### config.mk
export PLATFORM = asap7
export DESIGN_NAME = uart_rx
export DESIGN_NICKNAME = d
export VERILOG_FILES = /design/src/rtl/uart_pkg.sv /design/src/rtl/sync_2ff.sv /design/src/rtl/uart_rx.sv
export SDC_FILE = /design/constraint.sdc
export NUM_CORES = 1
export LEC_CHECK = 0
export BUFFER_PORTS_ARGS = -buffer_cell BUFx2_ASAP7_75t_R
export CAP_MARGIN = 20
export CORE_MARGIN = 2.5
export CORE_UTILIZATION = 55
export CORNER = TC
export CTS_CLUSTER_SIZE = 40
export DETAILED_ROUTE_END_ITERATION = 12
export GPL_TIMING_DRIVEN = 0
export MAX_ROUTING_LAYER = M5
export PLACE_DENSITY = 0.73
export SLEW_MARGIN = 20
export SYNTH_ARGS = -nofsm -noshare
export SYNTH_HDL_FRONTEND = slang
export SYNTH_SLANG_ARGS = --single-unit
export TNS_END_PERCENT = 50
### constraint.sdc
# times in ps, capacitances in fF
create_clock -name clk -period 590 [get_ports clk]
set_clock_uncertainty 10 [all_clocks]
set_input_delay 29.5 -clock clk [delete_from_list [all_inputs] [get_ports clk]]
set_output_delay 29.5 -clock clk [all_outputs]
set_load 2 [all_outputs]
### src/rtl/uart_pkg.sv
// Shared definitions for the UART receiver: FSM state encoding and baud-timing helpers.
package uart_pkg;

   typedef enum logic [1:0] {
      IDLE  = 2'd0,
      START = 2'd1,
      DATA  = 2'd2,
      STOP  = 2'd3
   } rx_state_e;

   function automatic int clks_per_bit(input int clk_freq, input int baud);
      return clk_freq / baud;
   endfunction

   function automatic int half_bit(input int clk_freq, input int baud);
      return clks_per_bit(clk_freq, baud) / 2;
   endfunction

endpackage

### src/rtl/sync_2ff.sv
// Two-flop synchroniser for a single asynchronous input; both flops reset to RST_VAL.
module sync_2ff #(
   parameter logic RST_VAL = 1'b1
) (
   input  logic clk,
   input  logic rst_n,
   input  logic d_i,
   output logic q_o
);

   logic meta_q;
   logic sync_q;

   // NOTE: sequential state always uses non-blocking assignments so every flop samples pre-edge values.
   always_ff @(posedge clk or negedge rst_n) begin
      if (!rst_n) begin
         meta_q <= RST_VAL;
         sync_q <= RST_VAL;
      end else begin
         meta_q <= d_i;
         sync_q <= meta_q;
      end
   end

   assign q_o = sync_q;

endmodule

### src/rtl/uart_rx.sv
// 8N1 UART receiver with mid-bit sampling, glitch rejection and sticky status flags.
module uart_rx
   import uart_pkg::*;
#(
   parameter int CLK_FREQ = 50_000_000,
   parameter int BAUD     = 115200
) (
   input  logic       clk,
   input  logic       rst_n,
   input  logic       rx,
   output logic [7:0] rx_data,
   output logic       rx_flag,
   input  logic       rx_flag_clr,
   output logic       framing_err,
   output logic       overrun,
   output logic       rx_busy
);

   localparam int CLKS_PER_BIT = clks_per_bit(CLK_FREQ, BAUD);
   localparam int HALF_BIT     = half_bit(CLK_FREQ, BAUD);
   localparam int CNT_W        = $clog2(CLKS_PER_BIT);

   localparam logic [CNT_W-1:0] CNT_FULL = CNT_W'(CLKS_PER_BIT - 1);
   localparam logic [CNT_W-1:0] CNT_HALF = CNT_W'(HALF_BIT - 1);

   logic rx_s;

   rx_state_e        state_q, state_d;
   logic [CNT_W-1:0] cnt_q, cnt_d;
   logic [2:0]       bit_idx_q, bit_idx_d;
   logic [7:0]       shift_q, shift_d;
   logic [7:0]       rx_data_q, rx_data_d;
   logic             rx_flag_q, rx_flag_d;
   logic             framing_err_q, framing_err_d;
   logic             overrun_q, overrun_d;
   logic             wait_high_q, wait_high_d;
   logic             byte_ok;
   logic             frame_bad;

   sync_2ff #(
      .RST_VAL (1'b1)
   ) u_sync (
      .clk   (clk),
      .rst_n (rst_n),
      .d_i   (rx),
      .q_o   (rx_s)
   );

   // NOTE: every signal gets a default before the case so no path leaves it unassigned (no latches).
   always_comb begin
      state_d     = state_q;
      cnt_d       = cnt_q;
      bit_idx_d   = bit_idx_q;
      shift_d     = shift_q;
      wait_high_d = wait_high_q & ~rx_s;
      byte_ok     = 1'b0;
      frame_bad   = 1'b0;

      unique case (state_q)
         IDLE: begin
            // After a framing error the line must go high again before a new start is accepted.
            if (!rx_s && !wait_high_q) begin
               state_d = START;
               cnt_d   = '0;
            end
         end
         START: begin
            if (cnt_q == CNT_HALF) begin
               cnt_d     = '0;
               bit_idx_d = '0;
               state_d   = rx_s ? IDLE : DATA;
            end else begin
               cnt_d = cnt_q + 1'b1;
            end
         end
         DATA: begin
            if (cnt_q == CNT_FULL) begin
               cnt_d     = '0;
               shift_d   = {rx_s, shift_q[7:1]};
               bit_idx_d = bit_idx_q + 3'd1;
               if (bit_idx_q == 3'd7) begin
                  state_d = STOP;
               end
            end else begin
               cnt_d = cnt_q + 1'b1;
            end
         end
         STOP: begin
            if (cnt_q == CNT_FULL) begin
               cnt_d   = '0;
               state_d = IDLE;
               if (rx_s) begin
                  byte_ok = 1'b1;
               end else begin
                  frame_bad   = 1'b1;
                  wait_high_d = 1'b1;
               end
            end else begin
               cnt_d = cnt_q + 1'b1;
            end
         end
         default: state_d = IDLE;
      endcase

      // A new set event takes priority over a coincident clear.
      rx_data_d     = byte_ok ? shift_q : rx_data_q;
      rx_flag_d     = byte_ok | (rx_flag_q & ~rx_flag_clr);
      framing_err_d = frame_bad | (framing_err_q & ~rx_flag_clr);
      overrun_d     = (byte_ok & rx_flag_q) | (overrun_q & ~rx_flag_clr);
   end

   always_ff @(posedge clk or negedge rst_n) begin
      if (!rst_n) begin
         state_q       <= IDLE;
         cnt_q         <= '0;
         bit_idx_q     <= '0;
         shift_q       <= '0;
         rx_data_q     <= '0;
         rx_flag_q     <= 1'b0;
         framing_err_q <= 1'b0;
         overrun_q     <= 1'b0;
         wait_high_q   <= 1'b0;
      end else begin
         state_q       <= state_d;
         cnt_q         <= cnt_d;
         bit_idx_q     <= bit_idx_d;
         shift_q       <= shift_d;
         rx_data_q     <= rx_data_d;
         rx_flag_q     <= rx_flag_d;
         framing_err_q <= framing_err_d;
         overrun_q     <= overrun_d;
         wait_high_q   <= wait_high_d;
      end
   end

   assign rx_data     = rx_data_q;
   assign rx_flag     = rx_flag_q;
   assign framing_err = framing_err_q;
   assign overrun     = overrun_q;
   assign rx_busy     = (state_q != IDLE);

endmodule
# After elaboration in Yosys (flattened, before gate mapping)
# Index checks and enable logic that the tools add are counted.
# Widths: inputs -> output; s select.
[classes]
n_bitwise = 10
n_mux = 23
n_addsub = 2
n_reduce_logical = 10
div_mod_pow = 0
n_eq_ne = 11
shifts = 0
magnitude_cmp = 0
mul = 0
[ops]
columns = ["cell", "n"]
rows = [
  ["$mux 9", 3],
  ["$pmux 9 s3", 1],
  ["$mux 2", 6],
  ["$ne 2x2->1 const B", 5],
  ["$add 9x1->9 const B", 1],
  ["$eq 9x8->1 const B", 1],
  ["$eq 9x9->1 const B", 1],
  ["$mux 1", 9],
  ["$pmux 2 s4", 1],
  ["$mux 3", 2],
  ["$pmux 3 s2", 1],
  ["$and 1x1->1", 5],
  ["$reduce_and 5->1", 1],
  ["$eq 2x2->1 const B", 2],
  ["$reduce_bool 2->1", 2],
  ["$add 3x1->3 const B", 1],
  ["$eq 3x3->1 const B", 1],
  ["$or 1x1->1", 3],
  ["$reduce_and 3->1", 1],
  ["$eq 2x1->1 const B", 1],
  ["$logic_not 1->1", 2],
  ["$logic_not 2->1", 1],
  ["$not 1->1", 2],
  ["$reduce_and 2->1", 1],
  ["2 further kinds", 2],
]
[totals]
in_bits = 4
ramBits = 0
output_inout_bits = 12
romBits = 0
ff_bits = 36
latch_bits = 0
elab_cells = 67
mem_count = 0

# Longest topological paths before layout
# Gate-level depths: netlist of the first run.
[depth]
depth_word = 5
depth_mapped = 8
depth_no_buf = 5

# Cells and area by module
# Synthesis of the first run repeated with hierarchy kept, for this count alone.
[hier_totals]
cells_unflattened = 174
hier_area_um2 = 26.521
[modules_own_cells]
columns = ["module", "cells_each", "n_inst", "seq_area_each_um2", "area_per_inst_um2"]
rows = [
  ["uart_rx", 169, 1, 12.889, 25.573],
  ["sync_2ff", 5, 1, 0.758, 0.948],
]

# Worst setup path after synthesis of the first run
# Ideal clock, no wire load.
[synth_path]
kind = "register to register"
startpoint = "register cnt_q[0]"
endpoint = "register cnt_q[7]"
stages_incl_launch_ff = 8
setup_slack_ps = 314.2
arrival_ps = 245.7
required_ps = 559.9
setup_time_ps = 20.1
path_buffers = 2
synth_period_minus_slack_ps = 275.8
path_cell_list = "DFFASRHQNx1 -> BUFx6f -> OR3x1 -> AO21x1 -> BUFx6f -> OR4x1 -> OAI21x1 -> OA211x2"
[synth_via]
elab_chain_cells = 3
word_cells_on_any_way = 6
cone_classes = "1 x add/sub; 2 x eq/ne; 3 x mux"
[synth_rtl]
columns = ["item", "line", "rtl"]
rows = [
  ["start: declaration", "uart_rx.sv:29", "logic [CNT_W-1:0] cnt_q, cnt_d;"],
  ["start signal: assignment", "uart_rx.sv:125", "cnt_q <= cnt_d;"],
  ["$add 9x1->9 (tied with other cells)", "uart_rx.sv:73, uart_rx.sv:85, uart_rx.sv:99", ""],
  ["$mux 9 (on tied branches)", "uart_rx.sv:68, uart_rx.sv:77, uart_rx.sv:89", ""],
  ["$pmux 9 s3 *", "uart_rx.sv:59", "unique case (state_q)"],
]
# Mark *: on every way between the ends. The rest lies on a longest branch, timed or not.
# A chain may end at the register's enable or synchronous reset.

# Final worst setup path of the first run
[layout_path]
startpoint = "register cnt_q[0]"
endpoint = "register overrun_q, in the netlist overrun"
[layout_via]
elab_chain_cells = 5
[layout_rtl]
columns = ["item", "line", "rtl"]
rows = [
  ["$eq 9x9->1", "uart_rx.sv:89", "if (cnt_q == CNT_FULL) begin"],
  ["$mux 1", "uart_rx.sv:89", ""],
  ["$mux 1", "uart_rx.sv:59", ""],
  ["$and 1x1->1", "uart_rx.sv:109", "overrun_d = (byte_ok & rx_flag_q) | (overrun_q & ~rx_flag_clr);"],
  ["$or 1x1->1", "uart_rx.sv:109", ""],
  ["net overrun_d", "uart_rx.sv:35", "logic overrun_q, overrun_d;"],
  ["end signal: assignment", "uart_rx.sv:131", "overrun_q <= overrun_d;"],
  ["end: declaration", "uart_rx.sv:35", ""],
]
# The timed path passes the listed nets, and every way through them passes these cells.

==> results.yml, run 1 <==
route:
  via_count: 1677
  ant_nets: 0
  finalWirelength_um: 420
  avgRoutedWirePerCell_um: 1.46
  vias_per_cell: 5.84
  wl_m2_um: 173
  m4WireLength_um: 40
  drt_iter0_drc: 76
  drcViolationCount: 0
  dr_wl_m3_um: 198
  firstDrtPassIters: 3
status:
  status: "complete, no violations"
synthesis:
  synth_top_cell_area_share_pct: 51.5
  yosys-top-cells-area: "DFFASRHQNx1 (52%), AND2x2 (6.9%), NAND2x1 (4.6%)"
  ys_seq_area_share_pct: 51.5
  async_flop_share_pct: 100
  syn_area_um2: 26.5
  yosysUniqueCellTypes: 32
  postSynthAreaPerCell_um2: 0.150
  syn_inst: 176
  yosysTopAreaCell: "DFFASRHQNx1"
  ys.flop_type: "DFFASRHQNx1"
  ys_seq_elements: 36
  yosysWarningCount: 1
cells_and_area:
  drive_above_1_share_pct: 30.5
  design_area_um2: 31.6
  nNetsFinal: 242
  n_antenna_cell: 0
  instances_no_fill: 287
  most-common-layout-cells: "DFFASRHQNx1 (36), TIEHIx1 (36), BUFx2 (27)"
  area_growth_pct: 19.2
worst_setup_path:
  cp.arrival_ps: 321
  end_kind: "flip-flop"
  worst-path-max-fanout: 10
  r2r_slack_ps: 296
  r2r_end: "overrun"
  rr_startpoint: "cnt_q[0]"
  cp_slowest_cell: "DFFASRHQNx1"
  path_buf_inv: 4
  max_stage_delay_ps: 65
  crit_type: "flip-flop to flip-flop"
  critPathLaunchType: "flip-flop"
  worstPathCellList: "BUFx6f > NOR2x2 > AND4x1 > BUFx3 > AND4x1 > BUFx6f > BUFx12f > AO22x2"
  reg2reg_depth: 8
  cp_top_family: "buffers and inverters"
  cp.required_ps: 616
power:
  p_total_uw: 86.7
  power.leakage_uw: 0.0261
  worst_ir_drop_vdd_mv: 0.785
  power.density_mw_per_mm2: 2750
timing:
  min_period_ps: 294
  rsz0062_at_grt: "no"
  finalSetupTns_ps: 0
  slew_headroom_pct: 50.5
  fin_crit_sh_pct: 49.9
  whs_ps: 4.25
  hold_viol_final: 0
  setup_viol: 0
  worst_slew_pin_slew_ps: 158
  fmax_ghz: 3.40
  finalMaxSlewViolations: 0
grt:
  grt_pass1_vias: 1560
  grt_pass1_wl_um: 714
  grt_usage_pct: 5.08
  grt-ovfl-total: 0
  grt_max_degree: 37
place:
  dpl.cell_count: 274
  hpwl_um: 315
  placed_area_um2: 30.5
  gp_congestion: 0.585
  io_buffers: 15
die:
  coreArea_um2: 44.4
  num_rows: 24
  fp.dieH_um: 11.9
  die_width_um: 11.9
  io_pins: 16
  die_area_um2: 143
  initial_core_util_pct: 59.6
hold_path:
  min_path_type: "input pin to async pin"
job:
  drv_cap: 0
clock_network:
  htree_levels: 2
  root_buffer: "BUFx2"
  tritoncts: "done"
  cts_made_buffers: 5
  clk_pin_slew_worst_paths_ps: 34
  postCtsSetupBuffers: 0
  clock_sinks: 36
  clk_latency_ps: 52
  clockBufferDepth: 2
-- repair_timing --
item                      4_1_cts  5_1_grt
resized for setup               0        0
hold buffers                    5        0
hold endpoints to repair       38        0
-- cell type report --
type	instances	area, um^2
well taps	48	1.40
repair buffers	20	1.46
tie cells	36	1.57
fillers	241	12.9
flip-flops and latches	36	13.6
clock inverters	1	0.0875
clock buffers	7	0.612
inverters	26	1.14
multi-input cells	105	10.6
plain buffers	8	1.04
-- worst reg2reg max path, delay by kind of cell (launching register included) --
kind	cells	stage delay, ps
AO/OA/AOI/OAI	1	22
buffers and inverters	4	100
flip-flops	1	65
AND/OR/NAND/NOR	3	81
-- synth_stat cells, types with 2 or more instances --
master / instances
AND5x1: 2
AND2x2: 21
NAND2x1: 14
BUFx3: 3
DFFASRHQNx1: 36
NOR2x1: 2
OA21x2: 9
AO32x1: 2
INVx1: 26
OR3x1: 7
AOI22x1: 2
AND3x1: 6
AOI21x1: 7
OAI21x1: 7
AND4x1: 6
AO21x1: 8
BUFx6f: 3
-- metal layers --
layer | part of all wire, % | global-route usage (%)
M4 | 9.5 | 1.89
M6 | 0 | -
M5 | 1.9 | 1.14
M2 | 41 | 9.00
M7 | 0 | -
M3 | 47 | 7.06
-- kinds of logic (layout without fill, tap and decap cells) --
kind of cell    after synthesis  count (layout)  synth area share [%]
compound gates               39              39                  16.1
flops                        36              36                  51.5
xor+xnor                      3               3                  1.87
other cells                   1              36                 0.165
buf+inv                      34              62                  8.20
simple gates                 63              63                  22.1
-- through the flow --
step                      setup slack (ps)  utilization [%]
after global routing                   287             71.0
after CTS                              296             71.0
after global placement                 305             68.6
after floorplan                        314                -
after detailed placement               303             68.6
final                                  296             71.0
-- worst max-delay path by stage --
stage / cells after the start / slack (ps) / from / end
2_1_floorplan: 7 / 314 / cnt_q[0] / cnt_q[7]
3_3_place_gp: 5 / 305 / state_q[0] / cnt_q[7]
3_5_place_dp: 5 / 303 / state_q[0] / cnt_q[7]
4_1_cts: 5 / 296 / state_q[0] / cnt_q[7]
5_1_grt: 5 / 287 / state_q[0] / cnt_q[7]
6_report: 8 / 296 / cnt_q[0] / overrun
-- sequential cells by signal, indices dropped and copies added, names as in the netlist --
name	count
shift_q	8
bit_idx_q	3
cnt_q	9
overrun	1
wait_high_q	1
state_q	2
u_sync.q_o	1
rx_flag	1
framing_err	1
u_sync.meta_q	1
rx_data	8
-- report_power, final --
group	internal (uW)	leakage [uW]	total, uW	switching, uW
clock network	16.7	0.000750	40.7	23.9
logic	0.778	0.0200	4.25	3.46
registers	41.5	0.00533	41.7	0.195
Note: power is estimated with default switching activity, not from simulation.
==> run 2, diff against run 1 <==
- clock period: 590 -> 310 ps (I/O delays scaled with it)
==> run 2 against run 1 <==
Against the previous run:
- first-iteration DRC count grew 12%
- critical path type unchanged
- wire length grew 3.1%
- sequential power grew 90%
- non-clock buffer count grew 6
- power grew 92%
- die area is the same
- global-route usage grew 0.15 points
- sequential share of layout area shrank 0.59 points
- highest routed layer unchanged
- clock power grew 90%
- combinational power grew 120%
- clock-buffer cell count is the same
==> results.yml, run 2 (synthesized netlist as in run 1, its figures left out) <==
timing:
  slew_headroom_pct: 54.4
  finalMaxSlewViolations: 0
  fmax_ghz: 3.38
  min_period_ps: 295
  rsz0062_at_grt: "no"
  setup_viol: 0
  finalSetupTns_ps: 0
  worst_slew_pin_slew_ps: 146
  hold_viol_final: 0
  whs_ps: 2.47
  worst_slack_ps: 14.5
  fin_crit_sh_pct: 95.3
route:
  ant_nets: 0
  avgRoutedWirePerCell_um: 1.48
  via_count: 1709
  dr_wl_m3_um: 203
  finalWirelength_um: 433
  vias_per_cell: 5.83
  drcViolationCount: 0
  m4WireLength_um: 43
  firstDrtPassIters: 3
  wl_m2_um: 178
  drt_iter0_drc: 85
clock_network:
  hold_buffers: 11
  clockBufferDepth: 2
  htree_levels: 2
  clk_pin_slew_worst_paths_ps: 33
  cts_made_buffers: 5
  tritoncts: "done"
  postCtsSetupBuffers: 0
  post_cts_resized: 0
  clk_latency_ps: 52
  clock_sinks: 36
  root_buffer: "BUFx2"
power:
  worst_ir_drop_vdd_mv: 1.49
  p_int_uw: 113
  p_sw_uw: 52.9
  power.leakage_uw: 0.0265
  p_comb_share_pct: 5.7
  sequentialPowerShare_pct: 47.8
  power.density_mw_per_mm2: 5200
  swShare_pct: 31.8
  clockPowerShare_pct: 46.6
grt:
  grt_usage_pct: 5.23
  grt_max_degree: 35
  grt_pass1_wl_um: 733
  grt-ovfl-total: 0
  grt_pass1_vias: 1592
cells_and_area:
  most-common-layout-cells: "DFFASRHQNx1 (36), TIEHIx1 (36), BUFx2 (33)"
  top_register: "cnt_q"
  n_antenna_cell: 0
  largest_reg_flops: 9
  drive_above_1_share_pct: 32.2
  nNetsFinal: 248
  area_growth_pct: 20.9
place:
  gp_congestion: 0.585
  hpwl_um: 315
  pre_cts_ws_ps: 22.8
  io_buffers: 15
worst_setup_path:
  cp.arrival_ps: 333
  end_kind: "flip-flop"
  worst-path-max-fanout: 10
  crit_type: "flip-flop to flip-flop"
  cp.required_ps: 348
  critPathLaunchType: "flip-flop"
hold_path:
  min_path_type: "input pin to async pin"
job:
  drv_cap: 0
die:
  coreArea_um2: 44.4
  die_width_um: 11.9
  io_pins: 16
  die_area_um2: 143
  initial_core_util_pct: 59.6
  fp.dieH_um: 11.9
  num_rows: 24
status:
  status: "complete, no violations"
-- run 2: path summary, 6_finish.rpt --
kind / cells after the start / slack [ps] / endpoint / from
worst max-delay path: 5 / 15 / cnt_q[7] / state_q[0]
worst min-delay path: 5 / 2 / u_sync.meta_q / rst_n
worst max register to register: 5 / 15 / cnt_q[7] / state_q[0]
worst min register to register: 1 / 35 / u_sync.q_o / u_sync.meta_q
max in group asynchronous: 5 / 217 / cnt_q[1] / rst_n
min in group clk: 5 / 5 / framing_err / rx_flag_clr
-- run 2: critical path, stage by stage (launching register included) --
cell and delay, ps:
DFFASRHQNx1 86, INVx1 35, AND5x1 45, AO21x1 28
OAI21x1 33, OA211x2 51
-- run 2: layout make-up --
type	instances	area [um^2]
Clock inverter	1	0.0875
Inverter	26	1.14
Timing Repair Buffer	26	1.90
Multi-Input combinational cell	105	10.6
Clock buffer	7	0.612
Tie cell	36	1.57
Tap cell	48	1.40
Fill cell	240	12.4
Sequential cell	36	13.6
Buffer	8	1.04
-- run 2: layer usage --
layer | GRT usage, % | part of all wire, % | vias to the layer above
M5 | 1.14 | 1.8 | 0
M7 | - | 0 | -
M4 | 1.89 | 9.9 | 12
M2 | 9.30 | 41 | 947
M3 | 7.30 | 47 | 73
M1 | - | - | 677
M6 | - | 0 | 0
-- run 2: through the flow --
stage          total power, uW  cell area [um^2]  cells  util, %
4_1_cts                    167              32.0    293     72.0
6_report                   166              32.0    293     72.0
3_3_place_gp              89.2              30.5    274     68.6
3_5_place_dp              89.3              30.5    274     68.6
5_1_grt                    173              32.0    293     72.0
2_1_floorplan             85.9              28.0    211        -
-- run 2: power groups by stage --
stage                     clock [uW]  combinational, uW  sequential, uW
after detailed placement           0               6.90            82.4
after global routing            83.2               10.2            79.4
after global placement             0               6.86            82.3
after CTS                       78.2               9.31            79.4
after floorplan                    0               3.63            82.3
final                           77.4               9.40            79.4
==> run 3, diff against run 2 <==
- ABC_AREA: default -> 1
- PLACE_DENSITY: 0.73 -> 0.72
==> run 3 against run 2 <==
Against the previous run:
- area after synthesis increased by 17%
- hold slack got worse by 0.44 ps
- sequential power about the same
- final area increased by 15%
- synthesized cell count increased by 25%
- largest cell class is now multi-input combinational cells
- non-clock buffer count decreased by 1
- global-route usage increased by 0.27 points
- setup slack improved by 8.9 ps
- sequential share of layout area decreased by 5.7 points
- critical path type unchanged
- register-to-register slack improved by 9 ps
==> results.yml, run 3 <==
synthesis:
  synth.most_common_cell: "NOR2x1"
  syn_inst: 220
  ys.flop_type: "DFFASRHQNx1"
  async_flop_share_pct: 100
  syn_area_um2: 31.0
  synth_commonest_cells: "NOR2x1 (38), INVx1 (37), DFFASRHQNx1 (36)"
  yosysUniqueCellTypes: 31
  yosysTopAreaCell: "DFFASRHQNx1"
  synth_comb_area_leader: "simple AND/OR/NAND/NOR gates"
  synth-xor-area-share_pct: 3.10
  synthAdderAreaFrac_pct: 0
  synth_simple_gate_area_share_pct: 28.8
  ys_seq_elements: 36
  yosys-top-cells-area: "DFFASRHQNx1 (44%), NOR2x1 (11%), AO21x1 (5.9%)"
  ys_seq_area_share_pct: 44.0
  synth_top_cell_area_share_pct: 44.0
  synth-compound-area-share_pct: 14.6
  yosysWarningCount: 1
  postSynthAreaPerCell_um2: 0.141
timing:
  fin_crit_sh_pct: 92.4
  rsz0062_at_grt: "no"
  whs_ps: 2.03
  finalMaxSlewViolations: 0
  finalSetupTns_ps: 0
  min_period_ps: 287
  hold_viol_final: 0
  setup_viol: 0
  fmax_ghz: 3.49
  worst_slew_pin_slew_ps: 149
  slew_headroom_pct: 53.5
place:
  io_buffers: 15
  gp_congestion: 0.580
  hpwl_um: 384
clock_network:
  clk_pin_slew_worst_paths_ps: 37
  htree_levels: 2
  cts_made_buffers: 5
  post_cts_resized: 0
  tritoncts: "done"
  clk_latency_ps: 54
  postCtsSetupBuffers: 0
  clockBufferDepth: 2
  clock_sinks: 36
  root_buffer: "BUFx2"
  hold_buffers: 12
cells_and_area:
  final_util_pct: 68.0
  drive_above_1_share_pct: 23.8
  most-common-layout-cells: "NOR2x1 (38), INVx1 (37), DFFASRHQNx1 (36), TIEHIx1 (36), BUFx2 (32)"
  n_antenna_cell: 0
  layout_commonest_cell: "NOR2x1"
  nNetsFinal: 293
  largest_reg_flops: 9
  top_register: "cnt_q"
  area_growth_pct: 19.2
worst_setup_path:
  worstPathCellList: "INVx3 > NAND2x2 > NOR3x2 > AND3x1 > BUFx6f > BUFx12f > NOR2x1 > AO21x2"
  cp.arrival_ps: 328
  end_kind: "flip-flop"
  crit_type: "flip-flop to flip-flop"
  critPathLaunchType: "flip-flop"
  r2r_slack_ps: 23
  cp.required_ps: 352
  worst-path-max-fanout: 10
  reg2reg_depth: 8
  cp_slowest_cell: "DFFASRHQNx1"
  rr_startpoint: "cnt_q[8]"
  max_stage_delay_ps: 90
  r2r_end: "rx_data[6]"
die:
  fp.dieH_um: 12.5
  io_pins: 16
  coreArea_um2: 54.3
  die_width_um: 12.5
  num_rows: 27
  die_area_um2: 156
  initial_core_util_pct: 57.1
route:
  firstDrtPassIters: 2
  ant_nets: 0
  finalWirelength_um: 504
  avgRoutedWirePerCell_um: 1.47
  vias_per_cell: 5.56
  via_count: 1912
  drcViolationCount: 0
  drt_iter0_drc: 32
  dr_wl_m3_um: 243
  wl_m2_um: 208
  m4WireLength_um: 33
grt:
  grt_pass1_wl_um: 849
  grt_usage_pct: 5.49
  grt_max_degree: 35
  grt_use_m2_pct: 9.33
  grt_pass1_vias: 1828
  grt.busiest_layer: "M2"
  grt_util_m4_pct: 1.32
  grt-ovfl-total: 0
  grt_util_m3_pct: 8.52
power:
  worst_ir_drop_vdd_mv: 1.67
  power.density_mw_per_mm2: 4970
  power.leakage_uw: 0.0297
job:
  drv_cap: 0
status:
  status: "complete, no violations"
hold_path:
  min_path_type: "input pin to async pin"
==> run 3: cell types whose count changed in the layout (fill, tap and decap cells not counted), moves of 4 or more <==
cell / before / now
NOR2x1: 2 / 38
AND2x2: 21 / 4
AO21x1: 8 / 21
INVx1: 26 / 37
OA21x2: 9 / 2
AND4x1: 6 / 0
NAND3x1: 1 / 6
OR3x1: 7 / 3
==> run 3: critical path: cells and delay by family (launching register included) <==
family,cells,cell delay [ps]
and+or+nand+nor,4,78
DFF,1,90
AOI/OAI and AO/OA,1,26
buffers and inverters,3,74
==> run 3: worst max-delay path by stage <==
stage            endpoint  cells after the start       start  slack (ps)
2_1_floorplan  state_q[1]                      7  state_q[1]          46
3_3_place_gp   state_q[1]                      7  state_q[1]          28
3_5_place_dp   state_q[1]                      7  state_q[1]          26
4_1_cts        state_q[1]                      7  state_q[1]          24
5_1_grt        state_q[1]                      7  state_q[1]          15
6_report       rx_data[6]                      8    cnt_q[8]          23
==> run 3: through the flow <==
stage          instances  setup WS [ps]  total power [uW]  area, um^2
6_report             344           23.4               184        37.0
5_1_grt              344           14.6               189        37.0
4_1_cts              344           24.5               184        37.0
3_5_place_dp         324           26.1              89.7        35.2
3_3_place_gp         324           28.2              89.6        35.2
2_1_floorplan        255           45.8              86.1        32.5
==> run 3: layout make-up <==
class / count / area [um^2]
tap: 54 / 1.57
buffer: 6 / 0.933
clock inverter: 1 / 0.102
clock buffer: 7 / 0.773
timing repair buffer: 27 / 1.97
sequential: 36 / 13.6
inverter: 42 / 1.95
fill: 322 / 17.4
tie: 36 / 1.57
multi-input combinational: 135 / 14.4
==> run 3: kinds of logic after synthesis <==
kind of cell              count (synthesis)
and+or+nand+nor                          85
xor gates and xnor gates                  6
DFF                                      36
AOI/OAI and AO/OA                        44
other                                     1
buffers and inverters                    48
==> run 3: routing by layer <==
metal / vias up / part of all wire, %
M7: - / 0
M6: 0 / 0
M5: 0 / 3.6
M4: 14 / 6.5
M3: 64 / 48
M2: 1056 / 41
M1: 778 / -
==> run 3: report_power, final <==
group	internal, uW	leakage (uW)	switching [uW]
logic	2.56	0.0233	7.22
registers	79.0	0.00533	0.398
clock network	45.4	0.00108	49.2
